===== src/rtl/cmsdk_uart_stim_pkg.sv =====
// Shared types and byte constants for the UART stimulus transmitter and its escape protocol.
package cmsdk_uart_stim_pkg;

    typedef enum logic [1:0] {
        ST_IDLE  = 2'd0,
        ST_START = 2'd1,
        ST_DATA  = 2'd2,
        ST_STOP  = 2'd3
    } stim_state_e;

    localparam logic [7:0] ESC         = 8'h1B;
    localparam logic [7:0] ESC_AUX     = 8'h10;
    localparam logic [7:0] ESC_DBG_ON  = 8'h11;
    localparam logic [7:0] ESC_DBG_OFF = 8'h12;
    localparam logic [7:0] EOT         = 8'h04;

endpackage


===== src/rtl/cmsdk_uart_stim_fifo.sv =====
// Byte FIFO feeding the transmitter; head entry is read straight from the storage registers.
module cmsdk_uart_stim_fifo #(
    parameter int DEPTH = 4
) (
    input  logic                     CLK,
    input  logic                     RESET,
    input  logic                     push_i,
    input  logic [7:0]               push_data_i,
    input  logic                     pop_i,
    output logic [7:0]               head_o,
    output logic [$clog2(DEPTH):0]   level_o,
    output logic                     full_o,
    output logic                     empty_o
);

    localparam int AW = $clog2(DEPTH);

    logic [7:0]    mem_q [DEPTH];
    logic [AW-1:0] wr_q;
    logic [AW-1:0] rd_q;
    logic [AW:0]   level_q;

    // Pointer and occupancy tracking; push and pop together leave the level unchanged.
    always_ff @(posedge CLK) begin
        if (RESET) begin
            wr_q    <= {AW{1'b0}};
            rd_q    <= {AW{1'b0}};
            level_q <= {(AW+1){1'b0}};
        end else begin
            if (push_i) begin
                wr_q <= wr_q + 1'b1;
            end
            if (pop_i) begin
                rd_q <= rd_q + 1'b1;
            end
            case ({push_i, pop_i})
                2'b10:   level_q <= level_q + 1'b1;
                2'b01:   level_q <= level_q - 1'b1;
                default: level_q <= level_q;
            endcase
        end
    end

    // Storage write.
    always_ff @(posedge CLK) begin
        if (push_i) begin
            mem_q[wr_q] <= push_data_i;
        end
    end

    assign head_o  = mem_q[rd_q];
    assign level_o = level_q;
    assign full_o  = (level_q == (AW+1)'(DEPTH));
    assign empty_o = (level_q == {(AW+1){1'b0}});

endmodule


===== src/rtl/cmsdk_uart_stimulus.sv =====
// Testbench-side UART transmitter: FIFO bytes serialised as 8N1/8N2 frames on TXD.
// Optional macro UART_STIM_ESC_EN adds an AUX request that sends ESC, ESC_AUX, data ahead of FIFO bytes.
module cmsdk_uart_stimulus
    import cmsdk_uart_stim_pkg::*;
#(
    parameter int FIFO_DEPTH = 4,
    parameter int BAUD_DIV   = 1,
    parameter int STOP_BITS  = 1
) (
    input  logic                          CLK,
    input  logic                          RESET,
    input  logic                          TX_VALID,
    input  logic [7:0]                    TX_DATA,
    output logic                          TX_READY,
    output logic                          TXD,
    output logic                          BUSY,
`ifdef UART_STIM_ESC_EN
    input  logic                          AUX_VALID,
    input  logic [7:0]                    AUX_DATA,
    output logic                          AUX_READY,
`endif
    output logic [$clog2(FIFO_DEPTH):0]   FIFO_LEVEL
);

    localparam int              LW        = $clog2(FIFO_DEPTH) + 1;
    localparam int              BW        = (BAUD_DIV > 1) ? $clog2(BAUD_DIV) : 1;
    localparam logic [BW-1:0]   BAUD_LAST = BW'(BAUD_DIV - 1);
    localparam logic            STOP_LAST = 1'(STOP_BITS - 1);

    stim_state_e   state_q, state_d;
    logic [BW-1:0] baud_q, baud_d;
    logic [2:0]    bit_q, bit_d;
    logic          stop_q, stop_d;
    logic [7:0]    shift_q, shift_d;
    logic          txd_q, txd_d;

    logic          push_s, pop_s, load_s, full_s, empty_s, baud_end_s, boundary_s;
    logic [7:0]    head_s, load_byte_s;
    logic [LW-1:0] level_s;

    assign push_s = TX_VALID & ~full_s;

    cmsdk_uart_stim_fifo #(.DEPTH(FIFO_DEPTH)) u_fifo (
        .CLK         (CLK),
        .RESET       (RESET),
        .push_i      (push_s),
        .push_data_i (TX_DATA),
        .pop_i       (pop_s),
        .head_o      (head_s),
        .level_o     (level_s),
        .full_o      (full_s),
        .empty_o     (empty_s)
    );

    assign baud_end_s = (baud_q == BAUD_LAST);
    // A new frame may only begin from IDLE or on the last cycle of the final stop bit.
    assign boundary_s = (state_q == ST_IDLE) |
                        ((state_q == ST_STOP) & baud_end_s & (stop_q == STOP_LAST));

`ifdef UART_STIM_ESC_EN
    logic       aux_pend_q, aux_pend_d;
    logic [7:0] aux_data_q, aux_data_d;
    logic [1:0] esc_cnt_q, esc_cnt_d;

    // Next-frame source: a pending escape sequence preempts the FIFO until its third frame ends.
    always_comb begin
        aux_pend_d  = aux_pend_q;
        aux_data_d  = aux_data_q;
        esc_cnt_d   = esc_cnt_q;
        load_s      = 1'b0;
        pop_s       = 1'b0;
        load_byte_s = head_s;
        if (AUX_VALID && !aux_pend_q) begin
            aux_pend_d = 1'b1;
            aux_data_d = AUX_DATA;
        end else begin
            aux_data_d = aux_data_q;
        end
        if (boundary_s) begin
            case (esc_cnt_q)
                2'd1: begin
                    load_s      = 1'b1;
                    load_byte_s = ESC_AUX;
                    esc_cnt_d   = 2'd2;
                end
                2'd2: begin
                    load_s      = 1'b1;
                    load_byte_s = aux_data_q;
                    esc_cnt_d   = 2'd3;
                end
                2'd3: begin
                    aux_pend_d = 1'b0;
                    esc_cnt_d  = 2'd0;
                    load_s     = ~empty_s;
                    pop_s      = ~empty_s;
                end
                default: begin
                    if (aux_pend_q) begin
                        load_s      = 1'b1;
                        load_byte_s = ESC;
                        esc_cnt_d   = 2'd1;
                    end else begin
                        load_s = ~empty_s;
                        pop_s  = ~empty_s;
                    end
                end
            endcase
        end else begin
            load_s = 1'b0;
        end
    end

    // Escape request state.
    always_ff @(posedge CLK) begin
        if (RESET) begin
            aux_pend_q <= 1'b0;
            aux_data_q <= 8'h00;
            esc_cnt_q  <= 2'd0;
        end else begin
            aux_pend_q <= aux_pend_d;
            aux_data_q <= aux_data_d;
            esc_cnt_q  <= esc_cnt_d;
        end
    end

    assign AUX_READY = ~aux_pend_q;
`else
    assign load_s      = boundary_s & ~empty_s;
    assign pop_s       = load_s;
    assign load_byte_s = head_s;
`endif

    // Frame sequencer next state.
    always_comb begin
        state_d = state_q;
        baud_d  = baud_q;
        bit_d   = bit_q;
        stop_d  = stop_q;
        shift_d = shift_q;
        txd_d   = txd_q;
        case (state_q)
            ST_IDLE: begin
                if (load_s) begin
                    state_d = ST_START;
                    shift_d = load_byte_s;
                    txd_d   = 1'b0;
                    baud_d  = {BW{1'b0}};
                end else begin
                    txd_d = 1'b1;
                end
            end
            ST_START: begin
                if (baud_end_s) begin
                    baud_d  = {BW{1'b0}};
                    txd_d   = shift_q[0];
                    bit_d   = 3'd0;
                    state_d = ST_DATA;
                end else begin
                    baud_d = baud_q + 1'b1;
                end
            end
            ST_DATA: begin
                if (baud_end_s) begin
                    baud_d = {BW{1'b0}};
                    if (bit_q == 3'd7) begin
                        txd_d   = 1'b1;
                        stop_d  = 1'b0;
                        state_d = ST_STOP;
                    end else begin
                        shift_d = {1'b0, shift_q[7:1]};
                        txd_d   = shift_q[1];
                        bit_d   = bit_q + 3'd1;
                    end
                end else begin
                    baud_d = baud_q + 1'b1;
                end
            end
            ST_STOP: begin
                if (baud_end_s) begin
                    baud_d = {BW{1'b0}};
                    if (stop_q == STOP_LAST) begin
                        if (load_s) begin
                            state_d = ST_START;
                            shift_d = load_byte_s;
                            txd_d   = 1'b0;
                        end else begin
                            state_d = ST_IDLE;
                        end
                    end else begin
                        stop_d = 1'b1;
                    end
                end else begin
                    baud_d = baud_q + 1'b1;
                end
            end
            default: begin
                state_d = ST_IDLE;
                txd_d   = 1'b1;
            end
        endcase
    end

    // Frame sequencer registers.
    always_ff @(posedge CLK) begin
        if (RESET) begin
            state_q <= ST_IDLE;
            baud_q  <= {BW{1'b0}};
            bit_q   <= 3'd0;
            stop_q  <= 1'b0;
            shift_q <= 8'h00;
            txd_q   <= 1'b1;
        end else begin
            state_q <= state_d;
            baud_q  <= baud_d;
            bit_q   <= bit_d;
            stop_q  <= stop_d;
            shift_q <= shift_d;
            txd_q   <= txd_d;
        end
    end

    assign TX_READY   = ~full_s;
    assign TXD        = txd_q;
    assign FIFO_LEVEL = level_s;
    assign BUSY       = (state_q != ST_IDLE) | (level_s != {LW{1'b0}});

endmodule


===== config.mk =====
export PLATFORM = asap7
export DESIGN_NAME = cmsdk_uart_stimulus
export DESIGN_NICKNAME = d
export VERILOG_FILES = /design/src/rtl/cmsdk_uart_stim_pkg.sv /design/src/rtl/cmsdk_uart_stim_fifo.sv /design/src/rtl/cmsdk_uart_stimulus.sv
export SDC_FILE = /design/constraint.sdc
export NUM_CORES = 1
export LEC_CHECK = 0
export ABC_CLOCK_PERIOD_IN_PS = 584
export BUFFER_PORTS_ARGS = -buffer_cell BUFx2_ASAP7_75t_R
export CORE_MARGIN = 1
export CORE_UTILIZATION = 65
export CORNER = BC
export CTS_CLUSTER_DIAMETER = 10
export DETAILED_ROUTE_END_ITERATION = 8
export GPL_ROUTABILITY_DRIVEN = 0
export PLACE_DENSITY = 0.95
export SETUP_SLACK_MARGIN = 10.0
export SYNTH_ARGS = -nofsm -noshare
export SYNTH_HDL_FRONTEND = slang
export SYNTH_SLANG_ARGS = --single-unit
export TNS_END_PERCENT = 30

===== constraint.sdc =====
# times in ps, capacitances in fF
create_clock -name CLK -period 584 [get_ports CLK]
set_clock_uncertainty 20 [all_clocks]
set_input_delay 0 -clock CLK [delete_from_list [all_inputs] [get_ports CLK]]
set_output_delay 0 -clock CLK [all_outputs]
set_load 2 [all_outputs]

== Word level (Yosys, flattened, before mapping) ==
Memory sizes are Yosys's and may differ from the RTL's. A register that Yosys moved wholly into a read port is not among the register bits.
Cells that the tools add are included.
Storage, ports and cells
  flip-flop bits (word level): 23
  bits in writable memories: 32
  input bits: 11
  output and inout bits: 6
  logic and storage cells: 93
  memories kept: 1
Memories
  u_fifo.mem_q: depth 4, bits a word 8, read ports 1, clocked after Yosys merged registers in 1, write ports 1, RTL line cmsdk_uart_stim_fifo.sv:18  | logic [7:0] mem_q [DEPTH];
Cells by class
  add/sub/neg operators: 6
  eq/ne operators: 15
  muxes and demuxes: 38
  bitwise operators: 10
  reductions and logical operators: 14
Operators by type and width (count)
  $mux W8: 5
  $pmux W8 S3: 1
  $mux W2: 8
  $mux W1: 15
  $ne A2 B2 Y1 const B: 6
  $pmux W3 S2: 2
  $reduce_and A5 Y1: 2
  $mux W3: 3
  $pmux W2 S4: 1
  $reduce_and A4 Y1: 2
  $reduce_bool A2 Y1: 4
  $add A3 B1 Y3 const B: 2
  $eq A2 B2 Y1 const B: 3
  $eq A3 B3 Y1 const B: 2
  $reduce_and A6 Y1: 1
  $reduce_bool A3 Y1: 2
  $add A2 B1 Y2 const B: 2
  $and A1 B1 Y1: 4
  $eq A2 B1 Y1 const B: 2
  $ne A2 B1 Y1 const B: 2
  $not A1 Y1: 4
  $pmux W1 S2: 2
  $pmux W1 S4: 1
  $logic_not A3 Y1: 1
  other kinds (5): 6

== Longest topological paths before layout ==
Gate-level depths: netlist (run 1).
  depth in word-level cells: 9
  gate-level depth with buffers: 7
  gate-level depth less buffers: 4

== Cells and area by module ==
Synthesis (run 1) repeated with hierarchy kept, for this count alone.
Second synthesis, totals
  cells, all modules: 308
  area total of the unflattened synthesis: 39.264 um^2
By module, submodules not included
  cmsdk_uart_stim_fifo: times used 1, cells an instance 214, area an instance 27.673 um^2
  cmsdk_uart_stimulus: times used 1, cells an instance 94, area an instance 11.591 um^2

== Least setup slack after synthesis (run 1) ==
Ideal clock, no wire load.
  kind: reg-to-reg
  start: register u_fifo.level_q[1], in the netlist u_fifo.level_o[1]
  end: memory u_fifo.mem_q[2][4]
  library setup time: 15.2 ps
  data arrival time: 156.8 ps
  path slack: 392.0 ps
  stages on the path, launching flop included: 7
  buffers on the path: 2
  clock period less this slack: 192.0 ps
  cells stage by stage: DFFHQNx1 > NAND2x1 > OA211x2 > BUFx6f > BUFx4f > AND3x1 > AO21x1
Between the ends
  longest elaborated chain between the ends: 5
Ends and longest elaborated chain
  start, declared: RTL line cmsdk_uart_stim_fifo.sv:21  | logic [AW:0] level_q;
  start signal, assigned: RTL line cmsdk_uart_stim_fifo.sv:28  | level_q <= {(AW+1){1'b0}};
  start signal, assigned: RTL line cmsdk_uart_stim_fifo.sv:37  | 2'b10: level_q <= level_q + 1'b1;
  start signal, assigned: RTL line cmsdk_uart_stim_fifo.sv:38  | 2'b01: level_q <= level_q - 1'b1;
  $eq A3 B3 Y1: RTL line cmsdk_uart_stim_fifo.sv:53  | assign full_o = (level_q == (AW+1)'(DEPTH));
  $not A1 Y1: RTL line cmsdk_uart_stimulus.sv:41  | assign push_s = TX_VALID & ~full_s;
  $and A1 B1 Y1: RTL line cmsdk_uart_stimulus.sv:41
  $mux W1: RTL line cmsdk_uart_stim_fifo.sv:46  | if (push_i) begin
  $mux W1 (implied by the code): RTL line cmsdk_uart_stim_fifo.sv:47  | mem_q[wr_q] <= push_data_i;
  end, declared: RTL line cmsdk_uart_stim_fifo.sv:18
No other way between the ends.

== Worst setup path after layout (run 1) ==
  start: register u_fifo.wr_q[1]
  end: memory u_fifo.mem_q[2][2]
RTL lines
  start, declared: RTL line cmsdk_uart_stim_fifo.sv:19  | logic [AW-1:0] wr_q;
  start signal, assigned: RTL line cmsdk_uart_stim_fifo.sv:26  | wr_q <= {AW{1'b0}};
  start signal, assigned: RTL line cmsdk_uart_stim_fifo.sv:31  | wr_q <= wr_q + 1'b1;
No word-level cell before the write port.

==> metrics.md, run 1 <==
| Metric | Value |
|---|---|
| Crit path launch type | `register` |
| Crit Path Category | `register to register` |
| CORE AREA | `about 58 µm²` |
| Nets | `just under 400` |
| Final Critical Period | `267 ps` |
| TritonCTS Sinks | `between 50 and 60` |
| RSZ-0062 raised after global routing | `no` |
| Post-CTS Setup Bufs | `0` |
| Synthesis-stage register bit count | `55` |
| Largest family of logic cells by synthesized area | `compound AO/OA/AOI/OAI gates` |
| Total negative setup slack | `0 ps` |
| Via-to-Cell Ratio | `~7.2` |
| Detail Route Antenna Nets | `0` |
| Setup violations, final | `0` |
| XOR/XNOR share of the synthesized area | `under 10%` |
| CTS root buf | `BUFx2` |
| DRC viols | `0` |
| Port bufs | `16` |
| Sequential-to-total area share from yosys stat | `around two fifths` |
| Final worst slack | `317 ps` |
| WL/cell | `1.88 µm` |
| Clock Latency Late Sink | `between 40 and 50 ps` |
| DR pass1 iterations | `4` |
| Synthesis warning total | `1` |
| Hold slack | `5.27 ps` |
| Htree depth | `2` |
| Post-synthesis cell count | `roughly 320` |
| Area grow syn2layout | `17.1%` |
| Syn Nets | `333` |
| Mapped Area | `39.5 µm²` |
| DR iter-0 viols | `62` |
| Initial Utilization | `between 60% and 70%` |
| Remaining Overflow, GRT | `0` |
| Slew margin rel. | `43.3%` |
| Max Slew Vio Count | `0` |
| Syn_area_per_cell | `0.123 µm²` |
| Netlist cell types | `29` |
| Final worst-path cycle share | `a little under half` |
| Ant. Diodes | `0` |
| Clock Pin Slew Worst Setup and Hold Paths | `around 41 ps` |
| WL final | `slightly above 800 µm` |
| Row cnt | `28` |
| I/O pin count | `17` |
| Simple-gate share of the synthesized area | `~22%` |
| DP Wirelength | `between 400 and 500 µm` |
| Pin count of the biggest net entering global routing | `33` |
| Outcome | `finished, final reports clean` |
| Die ar. | `roughly 96 µm²` |
| Fraction of layout cells with a size suffix above 1 | `between 30% and 40%` |
| Pwr Density | `around 11000 mW/mm²` |
| Number of global-route vias before repair | `~2900` |
| Critical Path RT | `about 600 ps` |
| Via count | `3172` |
| Dpl ws | `around 340 ps` |
| Clock Path Buffers | `2` |
| Critical path capture point type | `register` |
| Peak Freq | `3740 MHz` |
| GRT Overall Usage | `11.0%` |
| # Max-Cap Violations | `0` |
| Cell leakage power | `28.2 nW` |
| Worst hold-check path type | `primary input to register` |
| Design Power | `0.527 mW` |
| Worst EP arrival | `between 200 and 300 ps` |
| Clock buffer count from CTS | `5` |
| Fin. Hold Viols | `0` |
| Die Y-Extent | `around 10 µm` |
| Compound-Gate Fraction of Synth Area | `25.4%` |
| Die X | `around 9.8 µm` |
| Crit path max fanout | `28` |
| Worst-margin pin slew | `approximately 180 ps` |
| CTS tree | `built` |
| First-pass GRT wire length | `1.35 mm` |
| Peak supply drop | `around 2.2 mV` |
| Post_cts resized | `0` |
| Adder-cell area share of the yosys netlist | `0%` |
## layer usage
layer / vias to the layer above / global-route usage, % / part of all wire (%) / wire [µm]
M1: 1213 / - / - / -
M2: 1659 / 23.2 / 33 / 273
M3: 270 / 23.4 / 52 / 428
M4: 30 / 3.02 / 12 / 99
M5: 0 / 3.32 / 2.9 / 24
M6: 0 / 0 / 0 / 0
M7: - / 0 / 0 / 0
## cell families after synthesis
kind of cell / after synthesis
buffers and inverters: 75
xor gates and xnor gates: 3
AOI/OAI and AO/OA: 93
DFF: 55
and+or+nand+nor: 96
## timing repair
action | CTS | global route
hold buffers | 58 | 0
hold endpoints to repair | 46 | 0
setup endpoints to repair | 0 | 0
## stage by stage
stage | std cells | instance area, µm² | utilization, %
finish | 440 | 46.3 | 79.2
global route | 440 | 46.3 | 79.2
CTS | 440 | 46.3 | 79.2
detailed placement | 374 | 40.6 | 69.5
global placement | 374 | 40.6 | 69.5
floorplan | 322 | 39.5 | -
## report_power, final
group          internal [mW]  switching (mW)
logic                 0.0964          0.0786
clock network         0.0694          0.0488
registers              0.202          0.0321
total                  0.368           0.160
## flip-flops by register name (all words and copies together), names as in the netlist, named ones only
register / count
u_fifo.level_o: 3
bit_q: 3
shift_q: 8
u_fifo.wr_q: 2
state_q: 2
TXD: 1
u_fifo.mem_q: 32
u_fifo.rd_q: 2
## path summary, 6_finish.rpt
kind,from,endpoint,slack (ps),cells past startpoint
max,u_fifo.wr_q[1],u_fifo.mem_q[2][2],317,4
min,TX_DATA[3],u_fifo.mem_q[1][3],5,7
max reg2reg,u_fifo.wr_q[1],u_fifo.mem_q[2][2],317,4
min reg2reg,u_fifo.mem_q[2][6],u_fifo.mem_q[2][6],27,2
## worst max-delay path: stages, from the launching register on
cell      delay [ps]
DFFHQNx1         101
INVx1             53
NAND2x1           43
AO21x1            20
BUFx2             13
## layout by cell type, fill, tap and decap left out, drive strengths merged
master  count
AND2        6
AND3       32
AND4        2
AO21       27
AO221       1
AO32        1
AOI21       6
AOI211      1
BUF        82
DFFHQN     55
INV        55
NAND2      23
NOR2        4
OA21       20
OA211      26
OAI21       5
OAI22       6
OR2         4
OR3        14
OR4        10
OR5         1
XNOR2       1
XOR2        2
## final cells by class
| cell class | count | area (µm²) |
|---|---|---|
| fill | 216 | 12.1 |
| tap | 56 | 1.63 |
| timing repair buffer | 74 | 5.39 |
| inverter | 55 | 2.41 |
| multi-input combinational | 192 | 19.3 |
| clock buffer | 8 | 1.47 |
| sequential | 55 | 16.0 |
## cells in the mapped netlist
cell type / count / share of area (%)
OR2x2: 4 / 0.89
AOI211x1: 1 / 0.44
OA211x2: 26 / 7.7
XOR2x2: 2 / 0.81
AOI21x1: 6 / 1.8
OR4x1: 10 / 2.6
AND3x4: 1 / 0.52
INVx1: 55 / 6.1
NOR2x2: 1 / 0.37
NAND2x1: 23 / 5.1
OA21x2: 20 / 5.2
AO21x1: 27 / 6.0
BUFx3: 6 / 1.3
OR3x1: 14 / 3.1
BUFx4f: 1 / 0.30
AO32x1: 1 / 0.30
AND2x2: 6 / 1.3
AND3x1: 30 / 6.6
BUFx6f: 2 / 0.74
XNOR2x1: 1 / 0.44
OR5x1: 1 / 0.30
OAI22x1: 6 / 2.2
AND4x1: 2 / 0.52
DFFHQNx1: 55 / 41
AO221x1: 1 / 0.37
OAI21x1: 5 / 1.5
AND3x2: 1 / 0.26
NOR2x1: 3 / 0.66
BUFx2: 11 / 2.0
Note: power is estimated with default switching activity, not from simulation.
==> inputs of run 2 (changes only) <==
--- a/config.mk
+++ b/config.mk
@@ -5,15 +5,15 @@
 export SDC_FILE = /design/constraint.sdc
 export NUM_CORES = 1
 export LEC_CHECK = 0
-export ABC_CLOCK_PERIOD_IN_PS = 584
+export ABC_CLOCK_PERIOD_IN_PS = 250
 export BUFFER_PORTS_ARGS = -buffer_cell BUFx2_ASAP7_75t_R
 export CORE_MARGIN = 1
-export CORE_UTILIZATION = 65
+export CORE_UTILIZATION = 60
 export CORNER = BC
 export CTS_CLUSTER_DIAMETER = 10
 export DETAILED_ROUTE_END_ITERATION = 8
 export GPL_ROUTABILITY_DRIVEN = 0
-export PLACE_DENSITY = 0.95
+export PLACE_DENSITY = 0.93
 export SETUP_SLACK_MARGIN = 10.0
 export SYNTH_ARGS = -nofsm -noshare
 export SYNTH_HDL_FRONTEND = slang
==> constraint.sdc (replaced) <==
# times in ps, capacitances in fF
create_clock -name CLK -period 250 [get_ports CLK]
set_clock_uncertainty 20 [all_clocks]
set_input_delay 0 -clock CLK [delete_from_list [all_inputs] [get_ports CLK]]
set_output_delay 0 -clock CLK [all_outputs]
set_load 2 [all_outputs]
==> run 2 against run 1 <==
Effect of this change:
- clock power grew 17%
- register-to-register slack worse by 300 ps
- utilization down 6.4 points
- critical path depth grew 3
- worst hold slack got worse by 3.5 ps
- final cell count increased by 1.4%
- first-iteration DRC count grew 89%
- non-clock buffer count grew 5
- sequential cell count did not move
- design area decreased by 0.85%
- total power increased by 110%
==> metrics.md, run 2 (same netlist as run 1, synthesis figures left out) <==
| Metric | Value |
|---|---|
| Outcome | `finished, final reports clean` |
| Layout Utilization | `between 70% and 80%` |
| Placed instance count | `around 380` |
| Remaining Overflow, GRT | `0` |
| Final worst-path cycle share | `between 90% and 100%` |
| Critical path capture point type | `register` |
| Slew margin rel. | `between 70% and 80%` |
| Crit Path Category | `register to register` |
| # fillers | `approximately 270` |
| Worst EP arrival | `approximately 250 ps` |
| Area grow syn2layout | `16.1%` |
| Area of the multi-input gates | `a little under 20 µm²` |
| Setup violations, final | `0` |
| Finished Layout Cells | `446` |
| # Max-Cap Violations | `0` |
| Dpl cell area | `between 40 and 50 µm²` |
| Commonest non-fill, non-tap cell in the layout | `BUFx2` |
| Max Slew Vio Count | `0` |
| CTS tree | `built` |
| Number of global-route vias before repair | `~2700` |
| Peak Freq | `4280 MHz` |
| Storage element area | `16.0 µm²` |
| DP Wirelength | `475 µm` |
| Die X | `approximately 10 µm` |
| Critical Path RT | `roughly 270 ps` |
| DRC viols | `0` |
| WL/cell | `roughly 1.8 µm` |
| Dpl ws | `between 40 and 50 ps` |
| Nets | `approximately 400` |
| Pwr Density | `23900 mW/mm²` |
| Clock Path Buffers | `2` |
| Number of flip-flops in the largest register | `32` |
| Worst hold-check path type | `primary input to register` |
| CTS root buf | `BUFx2` |
| Fin. Hold Viols | `0` |
| Final worst slack | `16.5 ps` |
| Clock buffer count from CTS | `5` |
| Total negative setup slack | `0 ps` |
| Worst-margin pin slew | `~74 ps` |
| RSZ-0062 raised after global routing | `no` |
| Post-route cell area | `45.9 µm²` |
| Detail Route Antenna Nets | `0` |
| Post-CTS Setup Bufs | `0` |
| Largest Register | `u_fifo.mem_q` |
| Crit path max fanout | `10` |
| Final Critical Period | `about 230 ps` |
| Cell leakage power | `roughly 28 nW` |
| Crit path launch type | `register` |
| Initial Utilization | `a little over three fifths` |
| Top Registers | `u_fifo.mem_q: 32 flops, shift_q: 8 flops` |
| GRT Overall Usage | `about 9.8%` |
| Clock Pin Slew Worst Setup and Hold Paths | `35 ps` |
| Die Y-Extent | `approximately 10 µm` |
| First-pass GRT wire length | `around 1.3 mm` |
| Via-to-Cell Ratio | `6.81` |
| Htree depth | `2` |
| Clock Latency Late Sink | `between 40 and 50 ps` |
| Port bufs | `16` |
| DR iter-0 viols | `117` |
| Peak supply drop | `5.26 mV` |
| Via count | `3037` |
| Die ar. | `slightly above 100 µm²` |
| DR pass1 iterations | `4` |
| Design Power | `1.10 mW` |
| CORE AREA | `approximately 63 µm²` |
| I/O pin count | `17` |
| Pin count of the biggest net entering global routing | `28` |
| TritonCTS Sinks | `between 50 and 60` |
| Row cnt | `29` |
| Hold slack | `around 1.8 ps` |
| WL final | `787 µm` |
| Fraction of layout cells with a size suffix above 1 | `a little under two fifths` |
| Commonest non-fill, non-tap cells in the layout | `79 x BUFx2, 55 x DFFHQNx1, 55 x INVx1` |
| Ant. Diodes | `0` |
run 2: cell count changes in the layout (fill, tap and decap cells not counted), sizes merged:
cell / previous run / this run
BUF: 82 / 85
INV: 55 / 56
run 2: routing by layer:
metal,track usage (%),wire length (µm),vias up
M5,2.11,18,0
M7,0,0,-
M6,0,0,0
M2,21.2,269,1589
M1,-,-,1222
M4,2.31,87,19
M3,21.3,411,207
run 2: final timing paths:
| kind | cells past startpoint | end | slack, ps | startpoint |
|---|---|---|---|---|
| max | 7 | u_fifo.mem_q[2][5] | 16 | u_fifo.level_o[0] |
| min | 6 | state_q[0] | 2 | RESET |
| max reg2reg | 7 | u_fifo.mem_q[2][5] | 16 | u_fifo.level_o[0] |
| min reg2reg | 2 | u_fifo.mem_q[2][7] | 27 | u_fifo.mem_q[2][7] |
run 2: critical path: stages, from the launching register on:
cell      delay (ps)
DFFHQNx1          60
NAND2x1           25
OA211x2           36
BUFx3             24
AND3x1            20
BUFx2             14
AO21x1            11
BUFx2             13
run 2: layout make-up:
type / count / area share [%]
Clock buffer: 6 / 0.954
Clock inverter: 1 / 0.159
Inverter: 55 / 5.24
Multi-Input combinational cell: 192 / 42.1
Sequential cell: 55 / 35.0
Tap cell: 58 / 3.69
Timing Repair Buffer: 79 / 12.9
run 2: power by group:
part,leakage (nW),internal (mW),switching [mW]
clock network,0.310,0.0349,0.104
logic,19.0,0.230,0.201
registers,8.73,0.472,0.0548
run 2: what timing repair did:
item                                   in CTS  in global routing
setup endpoints to repair                   0                  0
endpoints found under the hold margin      45                  0
resized for setup                           0                  0
hold buffers                               57                  0
==> inputs of run 3 (changes only) <==
--- a/config.mk
+++ b/config.mk
@@ -14,7 +14,7 @@
 export DETAILED_ROUTE_END_ITERATION = 8
 export GPL_ROUTABILITY_DRIVEN = 0
 export PLACE_DENSITY = 0.93
-export SETUP_SLACK_MARGIN = 10.0
+export SETUP_SLACK_MARGIN = 50.0
 export SYNTH_ARGS = -nofsm -noshare
 export SYNTH_HDL_FRONTEND = slang
 export SYNTH_SLANG_ARGS = --single-unit
==> run 3 against run 2 <==
Effect of this change:
- routed wire length down 4.4%
- utilization down 1.1 points
- largest power group unchanged
- sequential power hardly changed
- total power fell by 1.2%
- final cell count shrank 2.5%
- combinational power is 3% lower
- register-to-register slack better by 30 ps
- die area unchanged
- sequential share of layout area increased by 0.62 points
- via count fell by 1.3%
- maximum frequency is 15% higher
==> metrics.md, run 3 (same netlist as run 1, synthesis figures left out) <==
| Metric | Value |
|---|---|
| Outcome | `finished, final reports clean` |
| Clock Pin Slew Worst Setup and Hold Paths | `between 30 and 40 ps` |
| Dpl ws | `46.8 ps` |
| Nets | `around 390` |
| Hold Path End | `shift_q[7]` |
| Crit path cell chain | `BUFx6f -> NAND2x1 -> OA211x2 -> OA21x2 -> OA211x2` |
| Crit path launch type | `register` |
| I/O pin count | `17` |
| M4 wire len | `87 µm` |
| Via-to-Cell Ratio | `about 6.9` |
| Slew margin rel. | `roughly three quarters` |
| Htree depth | `2` |
| TritonCTS Sinks | `55` |
| Clock buffer count from CTS | `5` |
| Largest Register | `u_fifo.mem_q` |
| Critical path capture point type | `register` |
| Worst EP arrival | `approximately 220 ps` |
| Most frequent CP cell | `OA211x2` |
| Die Y-Extent | `slightly above 10 µm` |
| Reg-to-Reg End | `shift_q[1]` |
| Top Registers | `u_fifo.mem_q: 32 flops, shift_q: 8 flops` |
| DR pass1 iterations | `4` |
| Largest delay share family, worst path | `flip-flops` |
| Placed instance count | `approximately 380` |
| DR iter-0 viols | `108` |
| Initial Utilization | `a little over three fifths` |
| M2 Wirelength | `about 260 µm` |
| R2r worst-path depth | `5` |
| Fraction of layout cells with a size suffix above 1 | `between 30% and 40%` |
| Ant. Diodes | `0` |
| Crit Path Category | `register to register` |
| DP Wirelength | `475 µm` |
| WP buf/inv | `1` |
| Final Critical Period | `between 200 and 250 ps` |
| Row cnt | `29` |
| Area grow syn2layout | `14.4%` |
| Crit path max fanout | `24` |
| CTS root buf | `BUFx2` |
| CTS tree | `built` |
| R2R Setup Slk | `47 ps` |
| Die ar. | `102 µm²` |
| GRT Overall Usage | `under 10%` |
| Max incr delay on CP | `around 66 ps` |
| Remaining Overflow, GRT | `0` |
| DRC viols | `0` |
| Detail Route Antenna Nets | `0` |
| Commonest non-fill, non-tap cells in the layout | `66 x BUFx2, 55 x INVx1, 52 x DFFHQNx1` |
| Number of flip-flops in the largest register | `32` |
| # Max-Cap Violations | `0` |
| RSZ-0062 raised after global routing | `yes` |
| CORE AREA | `around 63 µm²` |
| WL final | `~750 µm` |
| Hold Path Stages | `6` |
| First-pass GRT wire length | `between 1 and 1.5 mm` |
| Max Slew Vio Count | `0` |
| Finished Layout Cells | `around 440` |
| # fillers | `269` |
| Peak supply drop | `roughly 5.1 mV` |
| Clock Path Buffers | `2` |
| Total negative setup slack | `0 ps` |
| Via count | `between 2000 and 3000` |
| Crit-path slowest cell | `DFFHQNx1` |
| Peak Freq | `slightly below 5000 MHz` |
| DR WL M3 | `395 µm` |
| Hold path start | `RESET` |
| Pin count of the biggest net entering global routing | `28` |
| Clock Latency Late Sink | `about 44 ps` |
| WL/cell | `roughly 1.7 µm` |
| Setup violations, final | `0` |
| Critical Path RT | `between 200 and 300 ps` |
| Design Power | `between 1 and 1.5 mW` |
| Pwr Density | `around 24000 mW/mm²` |
| Port bufs | `16` |
| Cell leakage power | `approximately 28 nW` |
| Fin. Hold Viols | `0` |
| Final worst-path cycle share | `81.3%` |
| Final worst slack | `46.6 ps` |
| Number of global-route vias before repair | `2785` |
| Commonest non-fill, non-tap cell in the layout | `BUFx2` |
| Worst hold-check path type | `primary input to register` |
| Worst-margin pin slew | `74.8 ps` |
| Die X | `roughly 10 µm` |
run 3: worst min-delay path, delay by kind of cell:
| kind | cells | cell delay, ps |
|---|---|---|
| buffers and inverters | 5 | 69 |
| AOI/OAI and AO/OA | 1 | 8 |
run 3: metrics by stage:
| step | area (µm²) | hold slack (ps) | util (%) |
|---|---|---|---|
| 5_1_grt | 45.2 | 1.76 | 71.7 |
| 3_5_place_dp | 41.2 | 1.66 | 65.4 |
| 3_3_place_gp | 41.2 | 1.74 | 65.4 |
| 4_1_cts | 45.1 | 0.202 | 71.6 |
| 6_report | 45.2 | 1.73 | 71.7 |
| 2_1_floorplan | 39.5 | -8.14 | - |
run 3: repair_timing:
action / CTS / global route
hold buffers: 44 / 0
setup buffers: 2 / 0
setup endpoints to repair: 17 / 23
cloned: 0 / 0
hold endpoints to repair: 45 / 0
resized for setup: 2 / 2
run 3: report_power, final:
part	internal, mW	switching [mW]
Sequential	0.473	0.0525
Clock	0.0350	0.103
Combinational	0.221	0.198
run 3: per-layer routing:
metal  track usage [%]  up-vias  share of wire (%)
M1                   -     1200                  -
M2                20.9     1576                 34
M3                20.1      203                 53
M4                2.31       19                 12
M5                2.07        0                1.7
M6                   0        0                  0
M7                   0        -                  0
run 3: worst max-delay path by stage:
stage	end	slack, ps	depth (start not counted)
after floorplan	u_fifo.mem_q[2][4]	58	6
after global placement	u_fifo.mem_q[2][5]	51	5
after detailed placement	u_fifo.mem_q[2][2]	47	5
after CTS	u_fifo.mem_q[1][6]	49	4
after global routing	u_fifo.mem_q[2][2]	47	5
final	shift_q[1]	47	5
run 3: layout make-up:
class	instances	area [µm²]	share of cell area (%)
Tap cell	58	1.69	3.74
Multi-Input combinational cell	192	19.4	42.9
Clock buffer	6	0.437	0.968
Clock inverter	1	0.0729	0.161
Sequential cell	55	16.1	35.6
Timing Repair Buffer	68	5.13	11.4
Inverter	55	2.41	5.32
